### config.mk
export PLATFORM = ihp-sg13g2
export DESIGN_NAME = rr_quota_arbiter
export DESIGN_NICKNAME = d
export VERILOG_FILES = /design/src/rtl/arb_pkg.sv /design/src/rtl/rr_pick.sv /design/src/rtl/rr_quota_arbiter.sv
export SDC_FILE = /design/constraint.sdc
export NUM_CORES = 1
export LEC_CHECK = 0
export ABC_AREA = 1
export ABC_CLOCK_PERIOD_IN_PS = 1900
export BUFFER_PORTS_ARGS = -buffer_cell sg13g2_buf_2
export CAP_MARGIN = 40
export CORE_MARGIN = 25
export CORE_UTILIZATION = 30
export DETAILED_ROUTE_END_ITERATION = 7
export GPL_TIMING_DRIVEN = 0
export PLACE_DENSITY = 0.5
export SLEW_MARGIN = 30
export SYNTH_ARGS = -nofsm -noshare
export SYNTH_HDL_FRONTEND = slang
export SYNTH_SLANG_ARGS = --single-unit
### constraint.sdc
create_clock -name clk -period 1.9 [get_ports clk]
set_clock_uncertainty 0.1 [all_clocks]
set_input_delay 0.285 -clock clk [delete_from_list [all_inputs] [get_ports clk]]
set_output_delay 0.285 -clock clk [all_outputs]
set_load 0.03 [all_outputs]
### src/rtl/arb_pkg.sv
// ----------------------------------------------------------------------------
// arb_pkg
// Shared definitions for the round-robin quota arbiter.
//   - arb_state_e   : arbiter FSM state (IDLE, GRANT)
//   - ARB_DEFAULT_N / ARB_DEFAULT_QUOTA : default requester count and quota
//   - onehot_to_idx : converts a one-hot vector (up to ARB_MAX_N bits) into
//                     its binary index; used to build gnt_id
// No ports (package).
// ----------------------------------------------------------------------------
package arb_pkg;

    localparam int ARB_DEFAULT_N     = 4;
    localparam int ARB_DEFAULT_QUOTA = 4;

    // Widest one-hot vector the index helper accepts, and its result width.
    localparam int ARB_MAX_N = 64;
    localparam int ARB_IDX_W = 8;

    typedef enum logic {
        IDLE  = 1'b0,
        GRANT = 1'b1
    } arb_state_e;

    // Binary index of the set bit in a one-hot vector; 0 for an all-zero input.
    function automatic logic [ARB_IDX_W-1:0] onehot_to_idx(input logic [ARB_MAX_N-1:0] oh);
        logic [ARB_IDX_W-1:0] idx;
        idx = '0;
        for (int i = 0; i < ARB_MAX_N; i++) begin
            if (oh[i]) begin
                idx = ARB_IDX_W'(i);
            end
        end
        return idx;
    endfunction

endpackage : arb_pkg

### src/rtl/rr_pick.sv
// ----------------------------------------------------------------------------
// rr_pick
// Combinational rotate-priority picker. Scans req_i starting at index ptr_i,
// wrapping modulo N, and returns the first set bit as a one-hot winner.
// Ports:
//   req_i [N-1:0]   request vector
//   ptr_i [IW-1:0]  index that has the highest priority this cycle
//   win_o [N-1:0]   one-hot winner (all-zero when no request)
//   any_o           high when any request bit is set
// ----------------------------------------------------------------------------
module rr_pick
    import arb_pkg::*;
#(
    parameter  int N  = ARB_DEFAULT_N,
    localparam int IW = $clog2(N)
) (
    input  logic [N-1:0]  req_i,
    input  logic [IW-1:0] ptr_i,
    output logic [N-1:0]  win_o,
    output logic          any_o
);

    logic          found;
    logic [IW-1:0] idx;

    // Walk the N positions in priority order; the first requester seen wins
    // and blocks every later position.
    always_comb begin
        win_o = '0;
        found = 1'b0;
        idx   = '0;
        for (int k = 0; k < N; k++) begin
            idx = IW'((int'(ptr_i) + k) % N);
            if (!found && req_i[idx]) begin
                win_o[idx] = 1'b1;
                found      = 1'b1;
            end
        end
    end

    assign any_o = |req_i;

endmodule : rr_pick

### src/rtl/rr_quota_arbiter.sv
// ----------------------------------------------------------------------------
// rr_quota_arbiter
// Registered round-robin arbiter for N requesters with an optional per-grant
// cycle quota. When the quota feature is built in, an owner that has held the
// grant for QUOTA consecutive cycles is pre-empted if anyone else is waiting.
//
// Build option:
//   ARB_QUOTA_EN  defined   -> quota counter and pre-emption implemented
//                 undefined -> owner keeps the grant until its req drops,
//                              quota_exp is constant 0, QUOTA is ignored
//
// Ports:
//   clk        rising-edge clock
//   rst        asynchronous active-low reset
//   req  [N]   request levels, held until served
//   gnt  [N]   registered one-hot grant (0 when idle)
//   gnt_valid  registered OR of gnt
//   gnt_id     registered binary index of the owner (0 when idle)
//   quota_exp  registered one-cycle pulse on a quota pre-emption
// ----------------------------------------------------------------------------
module rr_quota_arbiter
    import arb_pkg::*;
#(
    parameter  int N     = ARB_DEFAULT_N,
    parameter  int QUOTA = ARB_DEFAULT_QUOTA,
    localparam int IW    = $clog2(N)
) (
    input  logic          clk,
    input  logic          rst,
    input  logic [N-1:0]  req,
    output logic [N-1:0]  gnt,
    output logic          gnt_valid,
    output logic [IW-1:0] gnt_id,
    output logic          quota_exp
);

    arb_state_e    state_q, state_d;
    logic [N-1:0]  gnt_q, gnt_d;
    logic [IW-1:0] gnt_id_q, gnt_id_d;
    logic          valid_q, valid_d;
    logic          qexp_q, qexp_d;
    logic [IW-1:0] ptr_q, ptr_d;

    logic [N-1:0]  pick_win;
    logic          pick_any;
    logic [IW-1:0] win_idx;
    logic [IW-1:0] win_ptr_next;
    logic          owner_req;

`ifdef ARB_QUOTA_EN
    localparam int            CW   = $clog2(QUOTA + 1);
    localparam logic [CW-1:0] QMAX = CW'(QUOTA);

    logic [CW-1:0] cnt_q, cnt_d;
    logic          others;

    assign others = |(req & ~gnt_q);
`else
    logic quota_unused;

    assign quota_unused = (QUOTA > 0);
`endif

    // While a grant is held ptr_q already equals (owner+1) mod N, so the single
    // picker instance serves IDLE arbitration, release handoff and quota
    // pre-emption alike: on pre-emption the still-requesting owner sits last
    // in the scan order and only wins if nobody else is asking.
    rr_pick #(
        .N (N)
    ) u_pick (
        .req_i (req),
        .ptr_i (ptr_q),
        .win_o (pick_win),
        .any_o (pick_any)
    );

    assign win_idx      = IW'(onehot_to_idx(ARB_MAX_N'(pick_win)));
    assign win_ptr_next = (win_idx == IW'(N - 1)) ? '0 : win_idx + IW'(1);
    assign owner_req    = |(req & gnt_q);

    // Next-state and next-output logic. Every branch that hands the resource
    // to a new owner loads the picker result and advances the rotate pointer.
    always_comb begin
        state_d  = state_q;
        gnt_d    = gnt_q;
        gnt_id_d = gnt_id_q;
        valid_d  = valid_q;
        qexp_d   = 1'b0;
        ptr_d    = ptr_q;
`ifdef ARB_QUOTA_EN
        cnt_d    = cnt_q;
`endif

        case (state_q)
            IDLE: begin
                if (pick_any) begin
                    state_d  = GRANT;
                    gnt_d    = pick_win;
                    gnt_id_d = win_idx;
                    valid_d  = 1'b1;
                    ptr_d    = win_ptr_next;
`ifdef ARB_QUOTA_EN
                    cnt_d    = CW'(1);
`endif
                end
            end

            GRANT: begin
                if (!owner_req) begin
                    // Owner released; a release at quota expiry is a plain
                    // release, so no pulse is raised here.
                    if (pick_any) begin
                        gnt_d    = pick_win;
                        gnt_id_d = win_idx;
                        valid_d  = 1'b1;
                        ptr_d    = win_ptr_next;
`ifdef ARB_QUOTA_EN
                        cnt_d    = CW'(1);
`endif
                    end else begin
                        state_d  = IDLE;
                        gnt_d    = '0;
                        gnt_id_d = '0;
                        valid_d  = 1'b0;
`ifdef ARB_QUOTA_EN
                        cnt_d    = '0;
`endif
                    end
                end else begin
`ifdef ARB_QUOTA_EN
                    // Count up to the quota; at the quota, rotate only if
                    // someone else is waiting, otherwise hold with the
                    // counter saturated.
                    if (cnt_q < QMAX) begin
                        cnt_d = cnt_q + CW'(1);
                    end else if (others) begin
                        gnt_d    = pick_win;
                        gnt_id_d = win_idx;
                        valid_d  = 1'b1;
                        ptr_d    = win_ptr_next;
                        cnt_d    = CW'(1);
                        qexp_d   = 1'b1;
                    end
`endif
                end
            end

            default: begin
                state_d  = IDLE;
                gnt_d    = '0;
                gnt_id_d = '0;
                valid_d  = 1'b0;
            end
        endcase
    end

    // State and output registers; reset clears everything asynchronously and
    // gives requester 0 the first chance after release.
    always_ff @(posedge clk or negedge rst) begin
        if (!rst) begin
            state_q  <= IDLE;
            gnt_q    <= '0;
            gnt_id_q <= '0;
            valid_q  <= 1'b0;
            qexp_q   <= 1'b0;
            ptr_q    <= '0;
`ifdef ARB_QUOTA_EN
            cnt_q    <= '0;
`endif
        end else begin
            state_q  <= state_d;
            gnt_q    <= gnt_d;
            gnt_id_q <= gnt_id_d;
            valid_q  <= valid_d;
            qexp_q   <= qexp_d;
            ptr_q    <= ptr_d;
`ifdef ARB_QUOTA_EN
            cnt_q    <= cnt_d;
`endif
        end
    end

    assign gnt       = gnt_q;
    assign gnt_valid = valid_q;
    assign gnt_id    = gnt_id_q;
    assign quota_exp = qexp_q;

endmodule : rr_quota_arbiter

## Word level (Yosys, flattened, before mapping)

Index checks and enable logic that the tools add are counted.
W data, S select, Z words.

| storage, ports and cells | value |
|---|---|
| output and inout bits | 8 |
| logic and storage cells | 82 |
| bits of input ports | 6 |
| bits in registers | 10 |

| operators by class | value |
|---|---|
| add/sub/neg operators | 4 |
| multiplexer cells | 44 |
| reductions and logical operators | 13 |
| eq/ne operators | 3 |
| bitwise operators | 5 |
| $lt $le $gt $ge | 8 |

Operators by type and width:

| operator | count |
|---|---|
| $mux W4 | 7 |
| $mux W1 | 16 |
| $mux W2 | 8 |
| $lt A2 B3 Y1 const B | 4 |
| $or A4 B4 Y4 | 3 |
| $bmux W1 S2 | 4 |
| $demux W1 S2 | 4 |
| $ge A2 B1 Y1 const B | 4 |
| $pmux W2 S2 | 2 |
| $pmux W4 S2 | 1 |
| $reduce_or A4 Y1 | 2 |
| $logic_and A1 B1 Y1 | 7 |
| $add A2 B1 Y2 const B | 2 |
| $add A2 B2 Y2 const B | 2 |
| $and A4 B4 Y4 | 1 |
| $ne A2 B2 Y1 const B | 2 |
| $pmux W1 S2 | 2 |
| $logic_not A1 Y1 | 3 |
| $eq A2 B2 Y1 const B | 1 |
| $reduce_and A2 Y1 | 1 |
| $not A1 Y1 | 1 |

## Depth between registers and ports, before layout

Gate-level depths: netlist of run 1.

| depth | value |
|---|---|
| depth after elaboration | 20 |
| depth in mapped cells | 13 |
| gate-level depth less buffers | 12 |

## Cells and area by module

Synthesis of run 1 repeated with hierarchy kept, for this count alone.

| second synthesis, totals | value |
|---|---|
| cell total of the unflattened synthesis | 132 |
| area total of the unflattened synthesis | 1585.8 µm² |

Modules (own cells, without submodules):

| module | times used | sequential area each (µm²) | area an instance (µm²) | cells each |
|---|---|---|---|---|
| rr_quota_arbiter | 1 | 489.9 | 892.7 | 58 |
| rr_pick | 1 | 0.0 | 693.1 | 74 |

## Worst setup path before layout of run 1

OpenSTA, ideal clock, no wires.

| timing path | value |
|---|---|
| path type | register to register |
| start | register ptr_q[1] |
| end | register gnt_q[1] (netlist: gnt[1]) |
| path buffers | 1 |
| arrival time | 928 ps |
| data required time | 1671 ps |
| library setup time | 129 ps |
| period minus slack after synthesis | 1157 ps |
| path slack | 743 ps |
| cell stages (with the launch flop) | 12 |
| cell sequence | dfrbpq_1 -> buf_16 -> nand2_1 -> inv_2 -> nor2_2 -> nand2_2 -> nand2_2 -> nor2_2 -> nand3_1 -> nand3_1 -> nand2_1 -> o21ai_1 |

| between the ends | value |
|---|---|
| word-level cells in the longest chain between the ends | 15 |
| elaborated cells between the ends (all ways) | 51 |
| those cells by class | add/sub: 3; order compare: 8; mux: 27; bitwise: 3; reduce/logical: 10 |

RTL lines:

| what | line | RTL |
|---|---|---|
| from (decl) | rr_quota_arbiter.sv:42 | `logic [IW-1:0] ptr_q, ptr_d;` |
| from (signal assigned) | rr_quota_arbiter.sv:176 | `ptr_q <= ptr_d;` |
| parallel branches: the longest is 11 deep, another holds $lt A2 B3 Y1 | n/a |  |
| $mux W4 (*) | rr_pick.sv:34 | `if (!found && req_i[idx]) begin` |
| $mux W4 | rr_quota_arbiter.sv:112 | `if (pick_any) begin` |
| $mux W4 | rr_quota_arbiter.sv:109 | `if (!owner_req) begin` |
| $pmux W4 S2 (*) | rr_quota_arbiter.sv:94 | `case (state_q)` |
| to (signal assigned) | rr_quota_arbiter.sv:172 | `gnt_q <= gnt_d;` |
| to (decl) | rr_quota_arbiter.sv:38 | `logic [N-1:0] gnt_q, gnt_d;` |

Mark *: on every way between the ends. The select of a mux whose other input is x is not followed.
A chain may end at the register's enable or synchronous reset.

## Final worst setup path of run 1

Same ends and word-level chain as after synthesis.

==> impl_metrics.py, run 1 <==
metrics = {
    "worst_setup_path": {
        "worstPathMaxFanout": 8,
        "worstSetupEndpointType": "register",
        "slowest_delay_ns": 0.22,
        "path_cells": "buf_16 -> buf_1 -> nand2_1 -> inv_2 -> nor2_2 -> nand2_2 -> nand2_2 -> nor2_2 -> nand3_1 -> nand3_1 -> nand2_1 -> o21ai_1",
        "arrival_ns": 1.47,
        "cp-start-kind": "register",
        "reg2reg_setup_slack_ns": 0.36,
        "required_ns": 1.84,
        "cpMaxStageDelayCell": "dfrbpq_1",
        "path_class": "reg -> reg",
    },
    "drt": {
        "wl_metal3_um": 1590,
        "vias": 851,
        "final_antenna_net_count": 0,
        "vias_per_cell": 5.56,
        "first_pass_iters": 4,
        "first_iter_violations": 43,
        "wirelength_um": 3120,
        "metal4_length_um": 64,
        "drc": 0,
        "wl_metal2_um": 1470,
        "avgRoutedWirePerCell_um": 20.4,
    },
    "sta": {
        "drv_slew": 0,
        "min_period_ns": 1.54,
        "drv_fanout": 0,
        "slew_headroom": 0.900,
        "post-route-period-util": 0.809,
        "setup_viol": 0,
        "finalSetupTns_ns": 0,
        "rsz0062_at_grt": "false",
        "tightestPinTransition_ns": 0.251,
        "max_freq_ghz": 0.651,
        "hold_viol": 0,
        "hold_ws_ns": 0.195,
    },
    "die": {
        "chipWidth_um": 122,
        "taps": 0,
        "initial_core_util": 0.319,
        "chipHeight_um": 122,
        "rows": 18,
        "num_io_pins": 14,
        "floorplan.die_area_um2": 14800,
        "coreArea_um2": 4830,
    },
    "job": {
        "max_cap_violations": 0,
    },
    "global_routing": {
        "antenna_found_initial": 0,
        "grt_max_degree": 9,
        "grt_pass1_vias": 870,
        "grt_pass1_wl_um": 5090,
        "grt_remaining_overflow": 0,
        "grtUsageTotal": 0.0311,
    },
    "clocking": {
        "root_buffer": "buf_4",
        "cts_buffers": 3,
        "clkSinkCount": 10,
        "post-cts-setup-buffers": 0,
        "clkLatencyLatePin_ns": 0.17,
        "cts_tree": "done",
        "clk_path_buf_depth": 2,
        "ctsResizeCount": 0,
        "clk_pin_slew_worst_paths_ns": 0.04,
        "cts_hold_buf": 0,
        "cts-htree-levels": 1,
    },
    "placed_design": {
        "port_buffers": 12,
        "dp.cells": 150,
        "post-dp-hpwl_um": 2530,
        "gp_congestion": 0.473,
    },
    "cells_and_area": {
        "area_growth_pct": 11.3,
        "final_cells": 153,
        "n_fill_cell": 334,
        "drive_above_1_share": 0.183,
        "final_nets": 161,
        "num_antenna_cells": 0,
        "multi_input_comb_area_um2": 875,
        "ff_latch_area_um2": 490,
    },
    "yosys": {
        "synth_top_cell_by_area": "dfrbpq_1",
        "ys_ff_latch": 10,
        "netlist.area_leader.share": 0.317,
        "ys_seq_area_frac": 0.317,
        "syn_area_per_cell_um2": 11.4,
        "synth_cells": 135,
        "synthDistinctLibCells": 21,
        "synth_nets": 141,
        "syn-cell-area_um2": 1540,
        "ys_warn_count": 1,
        "synthTopCellsByArea": "dfrbpq_1, nand2_1, nand3_1",
    },
    "worst_hold_path": {
        "min_path_type": "in -> async",
    },
    "power": {
        "vdd_drop_max_v": 0.00473,
        "power_w": 0.00133,
        "power_density_nw_per_um2": 775,
        "cellLeakagePower_nw": 200,
    },
    "run_status": {
        "status": "complete, no violations",
    },
}
[final cells by class]
| class | instances | share of cell area |
|---|---|---|
| Buffer | 3 | 0.0444 |
| Clock buffer | 3 | 0.0253 |
| Inverter | 17 | 0.0560 |
| Multi-Input combinational cell | 104 | 0.509 |
| Sequential cell | 10 | 0.285 |
| Tie cell | 1 | 0.00422 |
| Timing Repair Buffer | 15 | 0.0760 |
[cell families after synthesis]
kind of cell / after synthesis / share of synthesized area
compound gates: 8 / 0.0529
xor+xnor: 1 / 0.00940
buf+inv: 20 / 0.112
flops: 10 / 0.317
other cells: 1 / 0.00470
simple gates: 95 / 0.504
[placed cells by master, fill, tap and decap left out, drive strengths merged]
master	synthesis	final
nor3	2	2
a21oi	2	2
a221oi	1	1
dfrbpq	10	10
inv	17	17
buf	3	21
a21o	1	1
nor4	1	1
tielo	1	1
nor2	15	15
nand2	50	50
o21ai	4	4
nand3	20	20
xnor2	1	1
nand2b	1	1
nor2b	6	6
[worst max-delay path: cells and delay by family, from the launching register on]
family,cells,cell delay (ns)
AO/OA/AOI/OAI,1,0.05
AND/OR/NAND/NOR,8,0.71
flip-flops,1,0.22
buffers and inverters,3,0.33
[synthesized netlist by cell type (all sizes together)]
| master | instances |
|---|---|
| nor3 | 2 |
| nor2 | 15 |
| dfrbpq | 10 |
| a21oi | 2 |
| nand3 | 20 |
| buf | 3 |
| nand2b | 1 |
| nand2 | 50 |
| nor2b | 6 |
| a221oi | 1 |
| xnor2 | 1 |
| o21ai | 4 |
| tielo | 1 |
| nor4 | 1 |
| inv | 17 |
| a21o | 1 |
[flip-flops by register name, indices dropped and copies added (netlist names)]
signal and flops:
gnt_valid 1, gnt_id 2, state_q 1, gnt 4
ptr_q 2
[routing by layer]
layer   GRT usage  vias to the layer above  share of wire
Metal2     0.0711                      366           0.47
Metal3     0.0551                       20           0.51
Metal4          0                        0          0.021
Metal1          -                      465              -
Metal5          0                        -              0
[stage by stage]
step	utilization	worst slack, ns	area [um^2]
floorplan	-	0.743	1540
global placement	0.342	0.534	1650
detailed placement	0.346	0.389	1670
CTS	0.355	0.361	1720
global route	0.355	0.163	1720
finish	0.355	0.363	1720
[power by group]
group          switching, W  internal [W]
Combinational      0.000478      0.000294
Sequential        0.0000417      0.000414
Clock             0.0000474     0.0000580
Total              0.000567      0.000765
[path summary, 6_finish.rpt]
kind	to	cells after the start	start
max	gnt[1]	12	ptr_q[1]
min	gnt_id[1]	1	rst
max reg2reg	gnt[1]	12	ptr_q[1]
min reg2reg	gnt_valid	1	gnt_valid
max in group asynchronous	gnt_valid	2	rst
min in group clk	gnt_valid	1	gnt_valid
(Power assumes the default switching activity.)
==> run 2, diff against run 1 <==
--- a/config.mk
+++ b/config.mk
@@ -6,14 +6,14 @@
 export NUM_CORES = 1
 export LEC_CHECK = 0
 export ABC_AREA = 1
-export ABC_CLOCK_PERIOD_IN_PS = 1900
+export ABC_CLOCK_PERIOD_IN_PS = 1330
 export BUFFER_PORTS_ARGS = -buffer_cell sg13g2_buf_2
 export CAP_MARGIN = 40
 export CORE_MARGIN = 25
 export CORE_UTILIZATION = 30
 export DETAILED_ROUTE_END_ITERATION = 7
 export GPL_TIMING_DRIVEN = 0
-export PLACE_DENSITY = 0.5
+export PLACE_DENSITY = 0.52
 export SLEW_MARGIN = 30
 export SYNTH_ARGS = -nofsm -noshare
 export SYNTH_HDL_FRONTEND = slang
==> constraint.sdc (replaced) <==
create_clock -name clk -period 1.33 [get_ports clk]
set_clock_uncertainty 0.1 [all_clocks]
set_input_delay 0.1995 -clock clk [delete_from_list [all_inputs] [get_ports clk]]
set_output_delay 0.1995 -clock clk [all_outputs]
set_load 0.03 [all_outputs]
==> run 2 against run 1 <==
Compared with the run above: sequential share of layout area decreased by 2.8 points; clock power up 36%; die area did not move; combinational power is 83% higher; sequential power grew 44%; register-to-register slack got worse by 0.35 ns; cell count increased by 9.2%; routed wire length up 11%; clock-buffer cell count unchanged; critical path type unchanged.
==> impl_metrics.py, run 2 (synthesis gave the netlist of run 1 again) <==
metrics = {
    "power": {
        "cellLeakagePower_nw": 190,
        "power_w": 0.00221,
        "vdd_drop_max_v": 0.0108,
        "power_density_nw_per_um2": 1150,
    },
    "worst_setup_path": {
        "worstSetupEndpointType": "register",
        "path_cells": "buf_2 -> inv_4 -> nand2_1 -> nand2_2 -> nand2_1 -> nand2_2 -> buf_1 -> buf_1 -> nand3_1 -> nand2_1 -> nor2_1 -> nand3_1 -> nor2_1 -> nor2_1",
        "cp-start-kind": "register",
        "cpLargestDelayFamily": "simple AND/OR/NAND/NOR gates",
        "path_class": "reg -> reg",
        "cpMaxStageDelayCell": "dfrbpq_2",
        "slowest_delay_ns": 0.21,
        "cp_num_buf_inv": 4,
        "arrival_ns": 1.27,
        "required_ns": 1.28,
        "worstPathMaxFanout": 8,
    },
    "drt": {
        "first_pass_iters": 4,
        "wirelength_um": 3460,
        "vias_per_cell": 5.63,
        "first_iter_violations": 62,
        "vias": 941,
        "avgRoutedWirePerCell_um": 20.7,
        "drc": 0,
        "final_antenna_net_count": 0,
    },
    "placed_design": {
        "gp_congestion": 0.482,
        "post-dp-hpwl_um": 2660,
        "dp.cells": 150,
        "port_buffers": 12,
        "placed_area_um2": 1670,
    },
    "clocking": {
        "root_buffer": "buf_4",
        "clk_path_buf_depth": 2,
        "cts_tree": "done",
        "cts_buffers": 3,
        "cts-htree-levels": 1,
        "clkSinkCount": 10,
        "clkLatencyLatePin_ns": 0.17,
        "clk_pin_slew_worst_paths_ns": 0.04,
    },
    "global_routing": {
        "antenna_found_initial": 0,
        "grt_pass1_wl_um": 5510,
        "grt_max_degree": 9,
        "grt_remaining_overflow": 0,
        "grtUsageTotal": 0.0335,
        "grt_pass1_vias": 919,
    },
    "die": {
        "rows": 18,
        "chipHeight_um": 122,
        "chipWidth_um": 122,
        "initial_core_util": 0.319,
        "coreArea_um2": 4830,
        "num_io_pins": 14,
        "taps": 0,
        "floorplan.die_area_um2": 14800,
    },
    "cells_and_area": {
        "final_common_cell": "nand2_1",
        "drive_above_1_share": 0.246,
        "final_nets": 175,
        "design_area_um2": 1920,
        "area_growth_pct": 24.1,
        "num_antenna_cells": 0,
        "layout_common_cells": "nand2_1, nand3_1, buf_1",
        "final_cells": 167,
        "n_fill_cell": 329,
        "largest_reg_flops": 4,
    },
    "sta": {
        "drv_fanout": 0,
        "hold_viol": 0,
        "rsz0062_at_grt": "true",
        "tightestPinTransition_ns": 0.274,
        "setup_viol": 0,
        "min_period_ns": 1.32,
        "drv_slew": 0,
        "slew_headroom": 0.891,
        "post-route-period-util": 0.989,
        "hold_ws_ns": 0.116,
        "max_freq_ghz": 0.760,
    },
    "worst_hold_path": {
        "min_path_type": "in -> async",
    },
    "job": {
        "max_cap_violations": 0,
    },
    "run_status": {
        "status": "complete, no violations",
    },
}
==> run 2: changes by cell type in the layout (fill, tap and decap cells not counted), sizes merged <==
cell / before / now
buf: 21 / 35
==> run 2: report_power, final <==
group | switching (W) | total, W | internal, W
sequential | 0.0000561 | 0.000653 | 0.000597
clock | 0.0000615 | 0.000144 | 0.0000826
combinational | 0.000808 | 0.00141 | 0.000604
==> run 2: through the flow <==
| step | util | TNS (ns) | setup slack, ns |
|---|---|---|---|
| floorplan | - | 0 | 0.173 |
| global placement | 0.342 | -0.0372 | -0.0275 |
| detailed placement | 0.346 | -1.50 | -0.229 |
| CTS | 0.386 | 0 | 0.00342 |
| global route | 0.396 | -0.762 | -0.111 |
| finish | 0.396 | 0 | 0.0146 |
==> run 2: routing by layer <==
metal   part of all wire  wire length (um)  track usage  up-vias
Metal3              0.42              1460       0.0506       28
Metal4             0.049               170            0        2
Metal5           0.00087                 3            0        -
Metal2              0.53              1830       0.0876      416
Metal1                 -                 -            -      495
==> run 2: area by class of cell <==
class / instances / area (um^2) / area share
buffer: 3 / 76.2 / 0.0398
clock buffer: 3 / 43.5 / 0.0227
inverter: 17 / 105 / 0.0549
multi-input combinational: 104 / 902 / 0.471
sequential: 10 / 494 / 0.258
tie: 1 / 7.26 / 0.00379
timing repair buffer: 29 / 288 / 0.151
==> run 2: repair_timing <==
action / CTS / global route
hold buffers: 0 / 0
pin swaps: 8 / 9
gates resized for setup: 14 / 6
setup buffers: 10 / 4
hold endpoints to repair: 0 / 0
gates cloned: 0 / 0
setup endpoints to repair: 8 / 8
==> run 2: final timing paths <==
check,startpoint,end,slack (ns),cells after the start
worst max-delay path,ptr_q[0],ptr_q[1],0.01,14
worst min-delay path,rst,ptr_q[1],0.12,1
worst max register to register,ptr_q[0],ptr_q[1],0.01,14
worst min register to register,gnt[0],gnt[0],0.21,2
max in group asynchronous,rst,gnt_id[1],0.72,2
min in group clk,gnt[0],gnt[0],0.21,2
==> run 3, diff against run 2 <==
--- a/config.mk
+++ b/config.mk
@@ -5,16 +5,17 @@
 export SDC_FILE = /design/constraint.sdc
 export NUM_CORES = 1
 export LEC_CHECK = 0
-export ABC_AREA = 1
+export ABC_AREA = 0
 export ABC_CLOCK_PERIOD_IN_PS = 1330
 export BUFFER_PORTS_ARGS = -buffer_cell sg13g2_buf_2
 export CAP_MARGIN = 40
-export CORE_MARGIN = 25
-export CORE_UTILIZATION = 30
+export CORE_AREA = 25 25 88 91
 export DETAILED_ROUTE_END_ITERATION = 7
+export DIE_AREA = 0 0 113 116
 export GPL_TIMING_DRIVEN = 0
-export PLACE_DENSITY = 0.52
+export PLACE_DENSITY = 0.49
 export SLEW_MARGIN = 30
 export SYNTH_ARGS = -nofsm -noshare
 export SYNTH_HDL_FRONTEND = slang
+export SYNTH_HIERARCHICAL = 1
 export SYNTH_SLANG_ARGS = --single-unit
==> run 3 against run 2 <==
Compared with the run above: final area shrank 39%; routed wire length down 42%; global-route usage fell by 1.1 points; register-to-register slack improved by 0.12 ns; cell count is 50% lower; worst hold slack worse by 0.00088 ns; critical path depth fell by 8; combinational power decreased by 71%; clock-buffer cell count unchanged.
==> impl_metrics.py, run 3 <==
metrics = {
    "drt": {
        "wl_metal2_um": 1070,
        "drc": 0,
        "final_antenna_net_count": 0,
        "first_iter_violations": 13,
        "vias": 497,
        "wirelength_um": 1990,
        "vias_per_cell": 5.92,
        "first_pass_iters": 4,
        "wl_metal3_um": 919,
        "avgRoutedWirePerCell_um": 23.7,
        "metal4_length_um": 1,
    },
    "worst_setup_path": {
        "path_class": "reg -> reg",
        "required_ns": 1.29,
        "slowest_delay_ns": 0.21,
        "reg2reg_setup_slack_ns": 0.13,
        "crit_start": "gnt[2]",
        "worstSetupEndpointType": "register",
        "cpLargestDelayFamily": "buffers and inverters",
        "critical_path_depth": 6,
        "worstPathMaxFanout": 8,
        "crit_end": "ptr_q[0]",
        "cp-start-kind": "register",
        "arrival_ns": 1.15,
        "rr_worst_depth": 6,
        "reg2reg_to": "ptr_q[0]",
        "r2r-start": "gnt[2]",
        "cp_num_buf_inv": 2,
        "cpMaxStageDelayCell": "dfrbpq_1",
        "path_cells": "a22oi_1 -> a21oi_2 -> buf_1 -> nand2b_1 -> buf_4 -> mux2_1",
    },
    "yosys": {
        "synth_comb_area_leader": "compound AO/OA/AOI/OAI gates",
        "ys_warn_count": 4,
        "ys.flop_type": "dfrbpq_1",
        "synth_nets": 73,
        "syn_area_per_cell_um2": 15.1,
        "synth_most_common_cell": "o21ai_1",
        "ys_seq_area_frac": 0.484,
        "synth-xor-area-share": 0,
        "synth.cells.most_frequent": "o21ai_1, dfrbpq_1, inv_1",
        "synth_top_cell_by_area": "dfrbpq_1",
        "synth-simple-area-share": 0.127,
        "synth_cells": 67,
        "synthDistinctLibCells": 18,
        "synthTopCellsByArea": "dfrbpq_1, o21ai_1, a21oi_1",
        "synth-compound-area-share": 0.281,
        "muxShareOfSynthArea": 0.0358,
        "ys_ff_latch": 10,
        "syn-cell-area_um2": 1010,
        "netlist.area_leader.share": 0.484,
    },
    "cells_and_area": {
        "n_fill_cell": 279,
        "largest_reg_flops": 4,
        "multi_input_comb_area_um2": 450,
        "drive_above_1_share": 0.214,
        "ff_latch_area_um2": 490,
        "area_growth_pct": 14.9,
        "layout_common_cells": "o21ai_1, buf_2, dfrbpq_1",
        "num_antenna_cells": 0,
        "final_common_cell": "o21ai_1",
        "final_nets": 92,
    },
    "die": {
        "initial_core_util": 0.252,
        "num_io_pins": 14,
        "taps": 0,
        "chipWidth_um": 113,
        "rows": 17,
        "chipHeight_um": 116,
        "floorplan.die_area_um2": 13100,
        "coreArea_um2": 4010,
    },
    "clocking": {
        "clk_pin_slew_worst_paths_ns": 0.06,
        "post-cts-setup-buffers": 0,
        "cts_buffers": 3,
        "clkSinkCount": 10,
        "cts-htree-levels": 1,
        "clk_path_buf_depth": 2,
        "root_buffer": "buf_2",
        "cts_tree": "done",
        "ctsResizeCount": 0,
        "clkLatencyLatePin_ns": 0.16,
        "cts_hold_buf": 0,
    },
    "global_routing": {
        "gr-usage-metal4": 0,
        "grt_pass1_vias": 531,
        "grt_max_degree": 9,
        "use_metal3": 0.0398,
        "use_metal2": 0.0520,
        "grt_remaining_overflow": 0,
        "grtUsageTotal": 0.0227,
        "grt_pass1_wl_um": 3230,
        "antenna_found_initial": 0,
        "busiest_layer": "Metal2",
    },
    "worst_hold_path": {
        "min_path_type": "in -> async",
    },
    "sta": {
        "drv_fanout": 0,
        "hold_viol": 0,
        "rsz0062_at_grt": "false",
        "worst_slack_ns": 0.135,
        "max_freq_ghz": 0.837,
        "min_period_ns": 1.20,
        "slew_headroom": 0.892,
        "finalSetupTns_ns": 0,
        "setup_viol": 0,
        "hold_ws_ns": 0.115,
        "post-route-period-util": 0.899,
        "tightestPinTransition_ns": 0.271,
        "drv_slew": 0,
    },
    "power": {
        "power_density_nw_per_um2": 977,
        "vdd_drop_max_v": 0.00497,
        "cellLeakagePower_nw": 181,
    },
    "run_status": {
        "status": "complete, no violations",
    },
    "placed_design": {
        "post-dp-hpwl_um": 1560,
        "gp_congestion": 0.492,
        "port_buffers": 12,
        "dp_slack_ns": 0.0404,
    },
    "job": {
        "max_cap_violations": 0,
    },
}
-- run 3: cell types whose count changed in the layout (fill, tap and decap cells not counted), moves of 11 or more --
cell     before  now
nand2_2      11    0
buf_1        15    3
o21ai_1       4   19
nand2_1      39    0
nand3_1      20    2
-- run 3: worst min-delay path by stage --
stage	from	to	slack, ns	depth (start not counted)
finish	rst	state_q	0.11	1
global route	rst	state_q	0.10	1
CTS	rst	state_q	0.11	1
detailed placement	gnt_id[0]	gnt_id[0]	0.19	2
global placement	gnt_valid	gnt_valid	0.19	2
floorplan	rst	gnt[0]	0.20	0
-- run 3: cells by family (layout without fill, tap and decap cells) --
| family | Yosys count | in the layout |
|---|---|---|
| AOI/OAI and AO/OA | 30 | 30 |
| muxes | 2 | 2 |
| and+or+nand+nor | 14 | 14 |
| DFF | 10 | 10 |
| buffers and inverters | 10 | 27 |
| other | 1 | 1 |
-- run 3: metrics by stage --
| step | cells | total power (W) | util | cell area, um^2 |
|---|---|---|---|---|
| global placement | 79 | 0.00103 | 0.280 | 1120 |
| floorplan | 67 | 0.000899 | - | 1010 |
| CTS | 84 | 0.00115 | 0.290 | 1160 |
| finish | 84 | 0.00114 | 0.290 | 1160 |
| detailed placement | 81 | 0.00104 | 0.283 | 1140 |
| global route | 84 | 0.00122 | 0.290 | 1160 |
-- run 3: report_power, final --
group          switching (W)  total [W]  internal, W
Sequential         0.0000620   0.000612     0.000550
Clock              0.0000633   0.000108    0.0000449
Combinational       0.000247   0.000415     0.000168
-- run 3: area by class of cell --
cell class / instances / share of cell area
Inverter: 8 / 0.0374
Buffer: 2 / 0.0187
Tie cell: 1 / 0.00624
Sequential cell: 10 / 0.421
Clock buffer: 3 / 0.0234
Multi-Input combinational cell: 46 / 0.387
Timing Repair Buffer: 14 / 0.106
-- run 3: routing by layer --
| layer | part of all wire | vias up |
|---|---|---|
| Metal1 | - | 276 |
| Metal2 | 0.54 | 219 |
| Metal3 | 0.46 | 2 |
| Metal4 | 0.00050 | 0 |
| Metal5 | 0 | - |
